File: src/rtl/chime_scheduler.sv
// Purpose: beat-timed arbiter/sequencer for the clock's single tone generator (alarm > chime > key).
// Latency: a request pulse sampled at edge k shows on tone_period/busy/active_src right after edge k.
// Backpressure: none; requests that lose arbitration are dropped, except a chime during the alarm, which is held pending.
module chime_scheduler #(
   parameter int          BEAT_CYCLES = 50_000_000,
   parameter logic [19:0] BEEP_PERIOD = 20'd113636,
   parameter int          ALARM_BEATS = 64
) (
   input  logic        clk,
   input  logic        rst_n,
   input  logic        on,
   input  logic [5:0]  hour,
   input  logic [5:0]  min,
   input  logic [5:0]  sec,
   input  logic        alarm_hit,
   input  logic        alarm_stop,
   input  logic        key_beep,
   output logic [19:0] tone_period,
   output logic        busy,
   output logic [1:0]  active_src
);

   localparam int CW = (BEAT_CYCLES > 1) ? $clog2(BEAT_CYCLES) : 1;
   localparam int AW = (ALARM_BEATS > 1) ? $clog2(ALARM_BEATS) : 1;
   localparam logic [CW-1:0] BEAT_LAST  = CW'(BEAT_CYCLES - 1);
   localparam logic [AW-1:0] ALARM_LAST = AW'(ALARM_BEATS - 1);

   typedef enum logic [2:0] {IDLE, KEY, CHIME_ON, CHIME_OFF, ALARM} state_e;

   state_e        state_q, state_d;
   logic [CW-1:0] beat_cnt_q, beat_cnt_d;
   logic [3:0]    remaining_q, remaining_d;
   logic          chime_pending_q, chime_pending_d;
   logic [5:0]    sec_q;
   logic [2:0]    mel_idx_q, mel_idx_d;
   logic [AW-1:0] alarm_beat_q, alarm_beat_d;
   logic [19:0]   tone_q, tone_d;
   logic          busy_q, busy_d;
   logic [1:0]    src_q, src_d;

   logic          chime_trig;
   logic          beat_end;
   logic          restart;
   logic [5:0]    hour12;
   logic [3:0]    n_beeps;

   // Melody ROM, one entry per beat; a zero entry is a rest.
   function automatic logic [19:0] melody(input logic [2:0] idx);
      case (idx)
         3'd0:    melody = 20'd113636;
         3'd1:    melody = 20'd170300;
         3'd2:    melody = 20'd151700;
         3'd3:    melody = 20'd191131;
         3'd4:    melody = 20'd0;
         3'd5:    melody = 20'd191131;
         3'd6:    melody = 20'd143184;
         default: melody = 20'd113636;
      endcase
   endfunction

   // Chime trigger fires on the second rolling over to xx:00:00; beep count is the 12-hour dial value.
   always_comb begin
      chime_trig = (min == 6'd0) && (sec == 6'd0) && (sec_q != 6'd0);
      beat_end   = (beat_cnt_q == BEAT_LAST);
      hour12     = (hour >= 6'd12) ? (hour - 6'd12) : hour;
      n_beeps    = (hour12 == 6'd0) ? 4'd12 : hour12[3:0];
   end

   // Next-state, sequencing counters and registered output values.
   always_comb begin
      state_d         = state_q;
      remaining_d     = remaining_q;
      chime_pending_d = chime_pending_q;
      mel_idx_d       = mel_idx_q;
      alarm_beat_d    = alarm_beat_q;
      restart         = 1'b0;

      // Any alarm_hit outside ALARM aborts whatever is playing; an aborted chime is lost.
      if (state_q != ALARM && alarm_hit) begin
         state_d         = ALARM;
         mel_idx_d       = 3'd0;
         alarm_beat_d    = '0;
         remaining_d     = 4'd0;
         chime_pending_d = chime_pending_q | chime_trig;
      end else begin
         case (state_q)
            IDLE: begin
               if (chime_trig) begin
                  state_d     = CHIME_ON;
                  remaining_d = n_beeps;
               end else if (key_beep) begin
                  state_d = KEY;
               end
            end
            KEY: begin
               if (chime_trig) begin
                  state_d     = CHIME_ON;
                  remaining_d = n_beeps;
               end else if (beat_end) begin
                  state_d = IDLE;
               end
            end
            CHIME_ON: begin
               if (beat_end) begin
                  state_d     = CHIME_OFF;
                  remaining_d = remaining_q - 4'd1;
               end
            end
            CHIME_OFF: begin
               if (beat_end) state_d = (remaining_q != 4'd0) ? CHIME_ON : IDLE;
            end
            ALARM: begin
               if (chime_trig) chime_pending_d = 1'b1;
               if (alarm_hit) begin
                  restart      = 1'b1;
                  mel_idx_d    = 3'd0;
                  alarm_beat_d = '0;
               end else if (alarm_stop || (beat_end && alarm_beat_q == ALARM_LAST)) begin
                  // A chime held off by the alarm plays now, counted from the hour at exit.
                  if (chime_pending_d) begin
                     state_d         = CHIME_ON;
                     remaining_d     = n_beeps;
                     chime_pending_d = 1'b0;
                  end else begin
                     state_d = IDLE;
                  end
               end else if (beat_end) begin
                  mel_idx_d    = mel_idx_q + 3'd1;
                  alarm_beat_d = alarm_beat_q + 1'b1;
               end
            end
            default: state_d = IDLE;
         endcase
      end

      // Every state visit starts a fresh beat.
      if (state_d != state_q || restart || beat_end || state_d == IDLE) beat_cnt_d = '0;
      else                                                               beat_cnt_d = beat_cnt_q + 1'b1;

      tone_d = 20'd0;
      src_d  = 2'b00;
      case (state_d)
         KEY:       begin tone_d = BEEP_PERIOD;         src_d = 2'b01; end
         CHIME_ON:  begin tone_d = BEEP_PERIOD;         src_d = 2'b10; end
         CHIME_OFF: begin                               src_d = 2'b10; end
         ALARM:     begin tone_d = melody(mel_idx_d);   src_d = 2'b11; end
         default:   begin                                              end
      endcase
      if (!on) tone_d = 20'd0;
      busy_d = (state_d != IDLE);
   end

   // State and output registers.
   always_ff @(posedge clk or negedge rst_n) begin
      if (!rst_n) begin
         state_q         <= IDLE;
         beat_cnt_q      <= '0;
         remaining_q     <= 4'd0;
         chime_pending_q <= 1'b0;
         sec_q           <= 6'd0;
         mel_idx_q       <= 3'd0;
         alarm_beat_q    <= '0;
         tone_q          <= 20'd0;
         busy_q          <= 1'b0;
         src_q           <= 2'b00;
      end else begin
         state_q         <= state_d;
         beat_cnt_q      <= beat_cnt_d;
         remaining_q     <= remaining_d;
         chime_pending_q <= chime_pending_d;
         sec_q           <= sec;
         mel_idx_q       <= mel_idx_d;
         alarm_beat_q    <= alarm_beat_d;
         tone_q          <= tone_d;
         busy_q          <= busy_d;
         src_q           <= src_d;
      end
   end

   assign tone_period = tone_q;
   assign busy        = busy_q;
   assign active_src  = src_q;

endmodule

File: config.mk
export PLATFORM = asap7
export DESIGN_NAME = chime_scheduler
export DESIGN_NICKNAME = d
export VERILOG_FILES = /design/src/rtl/chime_scheduler.sv
export SDC_FILE = /design/constraint.sdc
export NUM_CORES = 1
export LEC_CHECK = 0
export BUFFER_PORTS_ARGS = -buffer_cell BUFx2_ASAP7_75t_R
export CAP_MARGIN = 20
export CORE_MARGIN = 0.75
export CORE_UTILIZATION = 59
export CORNER = TC
export DETAILED_ROUTE_END_ITERATION = 10
export GPL_ROUTABILITY_DRIVEN = 1
export GPL_TIMING_DRIVEN = 0
export PLACE_DENSITY_LB_ADDON = 0.2
export SETUP_SLACK_MARGIN = 10.0
export SLEW_MARGIN = 20
export SYNTH_ARGS = -nofsm -noshare
export SYNTH_HDL_FRONTEND = slang
export SYNTH_SLANG_ARGS = --single-unit
File: constraint.sdc
# times in ps, capacitances in fF
create_clock -name clk -period 620 [get_ports clk]
set_clock_uncertainty 5 [all_clocks]
set_input_delay 62 -clock clk [delete_from_list [all_inputs] [get_ports clk]]
set_output_delay 62 -clock clk [all_outputs]
set_load 5 [all_outputs]
==> flow_summary.yaml, run 1 <==
routing:
  drt_drc_violations_left: 0
  dr_wl_m3_um: 468
  first_pass_iters: 3
  via_per_inst: 6.59
  detailedRoute.firstIterationViolations: 129
  m4_length_um: 95
  routed_wire_length_per_instance_um: 1.57
  routedLengthm2_um: 326
  vias: 3858
  postRouteWirelength_um: 916
  detail-route-antenna-nets: 0
cts:
  clock_sink_count: 66
  cts_tree: "built"
  worstSkewPairLatency_ps: 66
  clock-root-buffer: "BUFx2_ASAP7_75t_R"
  clockBufferDepth: 2
  htree_num_levels: 3
  clock_buffer_count_from_cts: 9
  clk_pin_slew_ps: 35
setup_path:
  crit_required_ps: 663
  critical-path-slowest-cell: "DFFASRHQNx1_ASAP7_75t_R"
  critPathMaxFanout: 10
  crit_path_start: "beat_cnt_q[0]$_DFF_PN0_"
  r2r_end: "beat_cnt_q[21]$_DFF_PN0_"
  setup_slack_of_the_worst_register_to_register_path_ps: 129
  worst-endpoint-arrival_ps: 534
  endpoint_kind: "flip-flop"
  slowest_delay_ps: 81
  worst_path_cell_chain: "OR5x1 > BUFx3 > OR3x2 > OR4x1 > BUFx6f > AOI21x1 > AND3x1 > BUFx6f > OA211x2 > OA21x2 > BUFx3 > AND3x4"
  worstRegToRegCells: 12
  timing.critical_path.from_type: "flip-flop"
  worst_reg2reg_path_startpoint: "beat_cnt_q[0]$_DFF_PN0_"
  critical_path_class: "reg2reg"
grt:
  grt_use_total_pct: 9.44
  vias_in_the_first_global_route: 3560
  grt_start_max_net_pins: 67
  gr-total-overflow: 0
  first_pass_grt_wire_length_um: 1550
sta:
  upper_clock_frequency_limit_ghz: 2.03
  final_max_slew_viol_count: 0
  post-route-min-period_ps: 491
  setup_tns_ps: 0
  finalHoldViolCount: 0
  unrepaired_setup_endpoints_after_global_routing: "no"
  setup_viol_count_final: 0
  worst_slew_margin_rel_pct: 37.6
  timing_worst_slew_pin_value_ps: 200
  layout_worst_path_cycle_share_pct: 79.3
logic_synthesis:
  synth_cell_type_count: 40
  syn-mean-instance-area_um2: 0.145
  combined_area_of_all_synthesized_cells_um2: 55.2
  netlist_top_cells_area: "DFFASRHQNx1_ASAP7_75t_R 45%, OR3x1_ASAP7_75t_R 4.6%, NAND2x1_ASAP7_75t_R 4.3%, AND2x2_ASAP7_75t_R 4.1%, AND3x1_ASAP7_75t_R 3.3%"
  synth_area_leader_cell: "DFFASRHQNx1_ASAP7_75t_R"
  post_synth_arst_share_pct: 100
  main_flop_type_after_synthesis: "DFFASRHQNx1_ASAP7_75t_R"
  netlist_instances: 380
  synth.yosys.warnings: 1
  synthDominantCellAreaShare_pct: 45.4
  yosys.area_share.simple_pct: 31.7
  synth.yosys.seq_area_share_pct: 45.4
  synth_compound_gate_area_share_pct: 13.6
  synth.ff_latch_count: 66
  synthesized_area_fraction_occupied_by_xor_and_xnor_cells_pct: 2.91
  synth_comb_area_leader: "simple AND/OR/NAND/NOR gates"
  adder_and_majority_cell_fraction_of_the_synthesized_area_pct: 0
die:
  die_h_um: 11.2
  floorplan.initialDensity_pct: 60.7
  row_count: 35
  die_area_um2: 125
  io_pins: 47
  design.core.area_um2: 90.8
  die_x_um: 11.2
final_layout:
  layout_cell_share_with_drive_strength_beyond_1_pct: 35.7
  utilization_pct: 72.1
  area_growth_syn_to_layout_pct: 18.7
  nets: 534
  insertedDiodeCount: 0
power:
  total_leakage_power_uw: 0.0468
  max-vdd-ir-drop_mv: 1.36
  p_per_area_nw_per_um2: 3350
min_path:
  min-delay-path-class: "in2reg"
  hold_path_depth: 2
  hold_path.startpoint: "sec[5]"
  worstHoldEndpoint: "sec_q[5]$_DFF_PN0_"
placed_design:
  io_buffers: 44
  routabilityCongestion: 0.566
  post-dp-hpwl_um: 675
outcome:
  run_status: "finished, final reports clean"
run:
  timing.max_cap.violations: 0
worst max-delay path: cells and delay by family, from the launching register on:
| family | cells | cell delay [ps] |
|---|---|---|
| AOI/OAI and AO/OA | 3 | 82 |
| and+or+nand+nor | 5 | 200 |
| buffers and inverters | 4 | 102 |
| DFF | 1 | 81 |
cell usage in the layout (no fill, tap or decap), types with 5 or more instances in the layout:
master                   count
AND2x2_ASAP7_75t_R          26
AND3x1_ASAP7_75t_R          21
AND3x2_ASAP7_75t_R           9
AND4x1_ASAP7_75t_R           9
AO21x1_ASAP7_75t_R          10
AOI21x1_ASAP7_75t_R          5
BUFx2_ASAP7_75t_R           76
DFFASRHQNx1_ASAP7_75t_R     66
INVx1_ASAP7_75t_R           36
NAND2x1_ASAP7_75t_R         27
NOR2x1_ASAP7_75t_R          11
OA211x2_ASAP7_75t_R          8
OA21x2_ASAP7_75t_R          16
OAI21x1_ASAP7_75t_R         11
OR2x2_ASAP7_75t_R           16
OR3x1_ASAP7_75t_R           29
OR4x1_ASAP7_75t_R           15
OR5x1_ASAP7_75t_R            6
TIEHIx1_ASAP7_75t_R         66
XOR2x2_ASAP7_75t_R           6
where the power goes:
part	switching [uW]	internal (uW)	leakage, uW
clock network	48.3	31.8	0.00171
registers	2.72	85.5	0.0100
logic	30.4	20.8	0.0351
total	81.4	138	0.0468
cell type report:
class / instances / area (um2)
plain buffers: 21 / 1.85
clock buffers: 11 / 1.06
clock inverters: 5 / 0.423
fillers: 492 / 25.4
inverters: 36 / 1.57
multi-input cells: 255 / 26.6
flip-flops and latches: 66 / 25.0
well taps: 70 / 2.04
tie cells: 68 / 2.97
repair buffers: 53 / 3.88
sequential cells by signal, summed over array words and instances (netlist names):
name and flops:
state_q 3, busy 1, active_src 2, beat_cnt_q 26
remaining_q 4, mel_idx_q 3, alarm_beat_q 6, chime_pending_q 1
tone_period 14, sec_q 6
worst max-delay path by stage:
stage / end / slack [ps] / depth (start not counted)
2_1_floorplan: beat_cnt_q[21]$_DFF_PN0_ / 167 / 12
3_3_place_gp: beat_cnt_q[21]$_DFF_PN0_ / 141 / 12
3_5_place_dp: beat_cnt_q[21]$_DFF_PN0_ / 139 / 12
4_1_cts: beat_cnt_q[21]$_DFF_PN0_ / 130 / 12
5_1_grt: beat_cnt_q[21]$_DFF_PN0_ / 113 / 12
6_report: beat_cnt_q[21]$_DFF_PN0_ / 129 / 12
through the flow:
step | power, uW | hold WS, ps | instance area [um2] | cells | worst slack [ps]
6_report | 220 | 6.78 | 65.4 | 585 | 129
5_1_grt | 227 | 0.113 | 65.4 | 585 | 113
4_1_cts | 220 | 4.30 | 65.2 | 582 | 130
3_5_place_dp | 141 | 63.8 | 63.3 | 560 | 139
3_3_place_gp | 141 | 63.5 | 63.3 | 560 | 141
2_1_floorplan | 129 | 35.8 | 58.0 | 446 | 167
routing by layer:
layer	share of wire [%]	vias up	global-route usage (%)
M1	-	1509	-
M2	36	2088	21.8
M3	51	227	18.9
M4	10	34	2.89
M5	2.7	0	2.80
M6	0	0	0
M7	0	-	0
timing repair:
action | 4_1_cts | 5_1_grt
resized for setup | 0 | 0
endpoints found under the hold margin | 6 | 3
setup buffers | 0 | 0
hold buffers | 6 | 3
synthesized netlist by cell type (2+ instances only):
master                   instances
INVx1_ASAP7_75t_R               36
OA21x2_ASAP7_75t_R              16
OR4x1_ASAP7_75t_R               15
NAND3x1_ASAP7_75t_R              3
XNOR2x2_ASAP7_75t_R              4
AND3x2_ASAP7_75t_R               9
NOR2x1_ASAP7_75t_R              11
AO221x1_ASAP7_75t_R              2
OA211x2_ASAP7_75t_R              8
AND3x1_ASAP7_75t_R              21
AOI211x1_ASAP7_75t_R             3
BUFx2_ASAP7_75t_R               15
AND4x1_ASAP7_75t_R               9
NOR3x1_ASAP7_75t_R               2
OR3x1_ASAP7_75t_R               29
OAI21x1_ASAP7_75t_R             11
XOR2x2_ASAP7_75t_R               6
AO21x1_ASAP7_75t_R              10
OR2x2_ASAP7_75t_R               16
OR5x1_ASAP7_75t_R                6
AND5x1_ASAP7_75t_R               4
BUFx3_ASAP7_75t_R                2
AND3x4_ASAP7_75t_R               2
BUFx6f_ASAP7_75t_R               4
AND2x2_ASAP7_75t_R              26
NAND2x1_ASAP7_75t_R             27
AOI21x1_ASAP7_75t_R              5
DFFASRHQNx1_ASAP7_75t_R         66
cell families (layout without fill, tap and decap cells):
logic type	after synthesis	count (layout)
buf+inv	57	126
other cells	2	68
compound gates	63	63
xor+xnor	10	10
flops	66	66
simple gates	182	182
No activity file was read; power rests on OpenSTA's default activity.
==> run 2, diff against run 1 <==
Clock period 620 ps to 470 ps, I/O delays scaled along.
==> run 2 against run 1 <==
Core utilization increased by 1.7 points. Hold slack worse by 3.7 ps. Global-route usage grew 0.34 points. Sequential power increased by 32%. Critical path depth is 2 lower. Sequential share of layout area fell by 0.87 points. Final cell count increased by 2.6%. Non-clock buffer count rose by 15. Largest cell class unchanged.
==> flow_summary.yaml, run 2 (same netlist as run 1, synthesis figures left out) <==
outcome:
  run_status: "finished, final reports clean"
power:
  cell_internal_pwr_uw: 186
  power_frac_seq_pct: 39.3
  total_leakage_power_uw: 0.0498
  p_per_area_nw_per_um2: 4410
  power.switching_uw: 109
  power.combinational.fraction_pct: 24.8
  share_clk_of_total_power_pct: 36.0
  max-vdd-ir-drop_mv: 1.80
  design_power_total_uw: 295
  switching_power_as_a_share_of_total_power_pct: 37.0
setup_path:
  endpoint_kind: "flip-flop"
  worst-endpoint-arrival_ps: 495
  cp-endpoint: "beat_cnt_q[8]$_DFF_PN0_"
  critical_path_class: "reg2reg"
  critPathMaxFanout: 5
  crit_path_frequent_cell: "OR5x1_ASAP7_75t_R"
  setup_slack_of_the_worst_register_to_register_path_ps: 16
  worstRegToRegCells: 10
  crit_required_ps: 511
  critical-path-slowest-cell: "DFFASRHQNx1_ASAP7_75t_R"
  crit_path_start: "beat_cnt_q[2]$_DFF_PN0_"
  timing.critical_path.from_type: "flip-flop"
  count_of_buffer_and_inverter_cells_on_the_critical_path: 2
  worst_path_cell_chain: "OR5x1 > BUFx3 > OR3x2 > OR5x1 > OR4x1 > AOI22x1 > OA211x2 > OA21x2 > BUFx6f > AND3x2"
  cp.depth: 10
  r2r_end: "beat_cnt_q[8]$_DFF_PN0_"
  slowest_delay_ps: 74
  critPathTopFamily: "simple AND/OR/NAND/NOR gates"
  worst_reg2reg_path_startpoint: "beat_cnt_q[2]$_DFF_PN0_"
sta:
  timing_worst_slew_pin_value_ps: 197
  setup_tns_ps: 0
  layout_worst_path_cycle_share_pct: 96.6
  unrepaired_setup_endpoints_after_global_routing: "yes"
  worst_slew_margin_rel_pct: 38.3
  post-route-min-period_ps: 454
  setup_viol_count_final: 0
  fin_worst_hold_slack_ps: 3.11
  upper_clock_frequency_limit_ghz: 2.20
  finalHoldViolCount: 0
  final_max_slew_viol_count: 0
cts:
  clock_buffer_count_from_cts: 9
  clock-root-buffer: "BUFx2_ASAP7_75t_R"
  clock_sink_count: 66
  worstSkewPairLatency_ps: 66
  cts_tree: "built"
  clockBufferDepth: 2
  htree_num_levels: 3
  clk_pin_slew_ps: 36
routing:
  detailedRoute.firstIterationViolations: 133
  vias: 3876
  postRouteWirelength_um: 951
  first_pass_iters: 3
  drt_drc_violations_left: 0
  routed_wire_length_per_instance_um: 1.59
  via_per_inst: 6.46
  detail-route-antenna-nets: 0
final_layout:
  nets: 549
  finish.instance_area_um2: 67.0
  utilization_pct: 73.7
  area_growth_syn_to_layout_pct: 21.4
  layout.cells.most_common: "BUFx2_ASAP7_75t_R"
  mostFrequentLayoutCells: "79 x BUFx2_ASAP7_75t_R, 66 x DFFASRHQNx1_ASAP7_75t_R, 66 x TIEHIx1_ASAP7_75t_R, 35 x INVx1_ASAP7_75t_R, 28 x OR3x1_ASAP7_75t_R"
  top_register: "beat_cnt_q"
  insertedDiodeCount: 0
  layout_cell_share_with_drive_strength_beyond_1_pct: 38.1
  largest_register_ff_count: 26
grt:
  vias_in_the_first_global_route: 3622
  grt_start_max_net_pins: 67
  grt_use_total_pct: 9.78
  gr-total-overflow: 0
  first_pass_grt_wire_length_um: 1600
die:
  io_pins: 47
  design.core.area_um2: 90.8
  row_count: 35
  die_x_um: 11.2
  die_h_um: 11.2
  die_area_um2: 125
  floorplan.initialDensity_pct: 60.7
placed_design:
  post-dp-hpwl_um: 675
  place_area_um2: 63.3
  routabilityCongestion: 0.566
  io_buffers: 44
min_path:
  min-delay-path-class: "in2async"
run:
  timing.max_cap.violations: 0
-- run 2: final cells by class --
| cell class | instances | area, um2 |
|---|---|---|
| Buffer | 21 | 1.91 |
| Clock buffer | 11 | 1.06 |
| Clock inverter | 5 | 0.423 |
| Fill cell | 482 | 23.9 |
| Inverter | 36 | 1.59 |
| Multi-Input combinational cell | 255 | 26.7 |
| Sequential cell | 66 | 25.0 |
| Tap cell | 70 | 2.04 |
| Tie cell | 68 | 2.97 |
| Timing Repair Buffer | 68 | 5.26 |
-- run 2: metal layers --
metal	track usage [%]	up-vias	wire [um]
M4	2.89	36	90
M1	-	1539	-
M7	0	-	0
M3	20.1	218	492
M6	0	0	0
M2	22.2	2083	339
M5	2.77	0	29
-- run 2: worst reg2reg max path, stage by stage (launching register included) --
cell	delay, ps
DFFASRHQNx1_ASAP7_75t_R	74
OR5x1_ASAP7_75t_R	49
BUFx3_ASAP7_75t_R	23
OR3x2_ASAP7_75t_R	41
OR5x1_ASAP7_75t_R	54
OR4x1_ASAP7_75t_R	47
AOI22x1_ASAP7_75t_R	23
OA211x2_ASAP7_75t_R	30
OA21x2_ASAP7_75t_R	35
BUFx6f_ASAP7_75t_R	28
AND3x2_ASAP7_75t_R	28
-- run 2: worst min-delay path by stage --
stage	start	end	slack (ps)	cells after the start
floorplan	rst_n	active_src[0]$_DFF_PN0_	21	0
finish	rst_n	alarm_beat_q[2]$_DFFE_PN0P_	3	1
global placement	sec[5]	sec_q[5]$_DFF_PN0_	49	1
CTS	sec[0]	sec_q[0]$_DFF_PN0_	6	3
detailed placement	sec[5]	sec_q[5]$_DFF_PN0_	49	1
global route	sec[2]	sec_q[2]$_DFF_PN0_	2	3
-- run 2: repair_timing --
item	4_1_cts	5_1_grt
setup buffers	9	2
cloned	1	0
resized for setup	8	1
setup endpoints to repair	24	34
pin swaps	8	6
endpoints found under the hold margin	6	0
hold buffers	12	0
-- run 2: through the flow --
stage          instances  worst slack, ps
6_report             600             16.0
5_1_grt              600             5.51
4_1_cts              598             10.1
3_5_place_dp         560            -11.0
3_3_place_gp         560            -9.34
2_1_floorplan        446             16.6
-- run 2: power by group through the flow --
stage	clock, uW	combinational (uW)	sequential, uW
2_1_floorplan	0	49.9	120
3_3_place_gp	0	65.4	120
3_5_place_dp	0	66.0	120
4_1_cts	106	72.0	116
5_1_grt	111	76.9	116
6_report	106	73.1	116
==> run 3, diff against run 2 <==
Settings changed: BUFFER_PORTS_ARGS -buffer_cell BUFx2_ASAP7_75t_R to unset, CORE_UTILIZATION 59 to 63, DONT_BUFFER_PORTS set to 1.
==> run 3 against run 2 <==
Hold slack better by 2.1 ps. Non-clock buffer count down 23. Register-to-register slack about the same. Core utilization up 2.5 points. Combinational power down 7.4%. Flip-flop and latch count unchanged.
==> flow_summary.yaml, run 3 (same netlist as run 1, synthesis figures left out) <==
grt:
  gr-total-overflow: 0
  vias_in_the_first_global_route: 3662
  first_pass_grt_wire_length_um: 1630
  grt_use_total_pct: 10.3
  grt_start_max_net_pins: 57
final_layout:
  insertedDiodeCount: 0
  largest_register_ff_count: 26
  instances_no_fill: 575
  layout_cell_share_with_drive_strength_beyond_1_pct: 35.3
  utilization_pct: 76.2
  nets: 526
  mostFrequentLayoutCells: "66 x DFFASRHQNx1_ASAP7_75t_R, 66 x TIEHIx1_ASAP7_75t_R, 51 x BUFx2_ASAP7_75t_R, 36 x INVx1_ASAP7_75t_R, 28 x OR3x1_ASAP7_75t_R"
  finish.instance_area_um2: 65.3
  area_growth_syn_to_layout_pct: 18.5
  top_register: "beat_cnt_q"
routing:
  postRouteWirelength_um: 982
  vias: 3849
  routed_wire_length_per_instance_um: 1.71
  via_per_inst: 6.69
  detail-route-antenna-nets: 0
  detailedRoute.firstIterationViolations: 100
  first_pass_iters: 2
  drt_drc_violations_left: 0
cts:
  clockBufferDepth: 2
  clock_sink_count: 66
  htree_num_levels: 3
  clk_pin_slew_ps: 36
  worstSkewPairLatency_ps: 65
  clock_buffer_count_from_cts: 9
  clock-root-buffer: "BUFx2_ASAP7_75t_R"
  cts_tree: "built"
die:
  floorplan.initialDensity_pct: 64.3
  io_pins: 47
  die_x_um: 10.9
  design.core.area_um2: 85.8
  die_h_um: 10.9
  die_area_um2: 118
  row_count: 34
min_path:
  worstHoldEndpoint: "tone_period[7]$_DFF_PN0_"
  hold_path.startpoint: "on"
  hold_path_depth: 2
  min-delay-path-class: "in2reg"
power:
  switching_power_as_a_share_of_total_power_pct: 37.1
  share_clk_of_total_power_pct: 36.1
  cell_internal_pwr_uw: 180
  power.combinational.fraction_pct: 23.6
  total_leakage_power_uw: 0.0482
  power.switching_uw: 107
  max-vdd-ir-drop_mv: 1.79
  p_per_area_nw_per_um2: 4390
  power_frac_seq_pct: 40.3
  design_power_total_uw: 287
sta:
  final_max_slew_viol_count: 0
  setup_viol_count_final: 0
  worst_slew_margin_rel_pct: 65.7
  setup_tns_ps: 0
  unrepaired_setup_endpoints_after_global_routing: "yes"
  upper_clock_frequency_limit_ghz: 2.21
  layout_worst_path_cycle_share_pct: 96.4
  post-route-min-period_ps: 453
  finalHoldViolCount: 0
  timing_worst_slew_pin_value_ps: 110
setup_path:
  setup_slack_of_the_worst_register_to_register_path_ps: 17
  endpoint_kind: "flip-flop"
  critPathMaxFanout: 8
  critical_path_class: "reg2reg"
  worst_reg2reg_path_startpoint: "beat_cnt_q[0]$_DFF_PN0_"
  r2r_end: "beat_cnt_q[15]$_DFF_PN0_"
  timing.critical_path.from_type: "flip-flop"
  crit_required_ps: 512
  worst-endpoint-arrival_ps: 496
  worstRegToRegCells: 12
placed_design:
  post-dp-hpwl_um: 671
  io_buffers: 0
  numPlacedInstances: 514
  place_area_um2: 60.0
  routabilityCongestion: 0.590
run:
  timing.max_cap.violations: 0
outcome:
  run_status: "finished, final reports clean"
==> run 3: changes by cell type in the layout (fill, tap and decap cells not counted), sizes merged <==
cell / before / now
BUF: 100 / 77
==> run 3: metal layers <==
| layer | track usage, % | wire length, um | vias up |
|---|---|---|---|
| M7 | 0 | 0 | - |
| M6 | 0 | 0 | 0 |
| M5 | 3.52 | 37 | 0 |
| M4 | 3.01 | 90 | 47 |
| M3 | 22.2 | 514 | 221 |
| M2 | 21.7 | 339 | 2087 |
| M1 | - | - | 1494 |
==> run 3: what timing repair did <==
action                                  CTS  global route
cloned                                    0             1
hold buffers                             26             2
pin swaps                                 2             3
endpoints found under the setup margin   28            28
endpoints found under the hold margin    78             4
setup buffers                             7             9
==> run 3: worst max path at each step <==
stage,from,endpoint,slack [ps],cells past startpoint
finish,beat_cnt_q[0]$_DFF_PN0_,beat_cnt_q[15]$_DFF_PN0_,17,12
global route,beat_cnt_q[0]$_DFF_PN0_,beat_cnt_q[15]$_DFF_PN0_,6,12
CTS,state_q[1]$_DFF_PN0_,beat_cnt_q[21]$_DFF_PN0_,11,12
detailed placement,beat_cnt_q[0]$_DFF_PN0_,beat_cnt_q[21]$_DFF_PN0_,-12,12
global placement,beat_cnt_q[0]$_DFF_PN0_,beat_cnt_q[21]$_DFF_PN0_,-11,12
floorplan,beat_cnt_q[0]$_DFF_PN0_,beat_cnt_q[21]$_DFF_PN0_,17,12
==> run 3: worst max-delay path, stage by stage (launching register included) <==
cell                     delay [ps]
DFFASRHQNx1_ASAP7_75t_R          68
OR5x1_ASAP7_75t_R                50
BUFx3_ASAP7_75t_R                24
OR3x2_ASAP7_75t_R                42
OR4x1_ASAP7_75t_R                39
BUFx6f_ASAP7_75t_R               23
AOI21x1_ASAP7_75t_R              21
AND3x1_ASAP7_75t_R               32
BUFx6f_ASAP7_75t_R               18
OA211x2_ASAP7_75t_R              25
OA21x2_ASAP7_75t_R               34
BUFx3_ASAP7_75t_R                26
OA211x2_ASAP7_75t_R              27
==> run 3: per-stage QoR <==
stage               worst slack (ps)  hold WS (ps)
floorplan                       16.6          20.8
global placement               -10.5          22.4
detailed placement             -11.5          22.3
CTS                             11.3         0.165
global route                    6.31         0.694
finish                          16.8          5.23
==> run 3: power groups by stage <==
stage / Clock, uW / Combinational [uW] / Sequential, uW
after floorplan: 0 / 49.9 / 120
after detailed placement: 0 / 53.7 / 120
after global routing: 109 / 71.1 / 116
after CTS: 104 / 64.1 / 116
final: 104 / 67.7 / 116
after global placement: 0 / 53.5 / 120
==> run 3: layout make-up <==
class	instances	area (um2)
plain buffers	21	1.88
clock buffers	11	1.04
clock inverters	5	0.437
fillers	447	20.4
inverters	36	1.57
multi-input cells	255	26.8
flip-flops and latches	66	25.0
well taps	68	1.98
tie cells	68	2.97
repair buffers	45	3.69
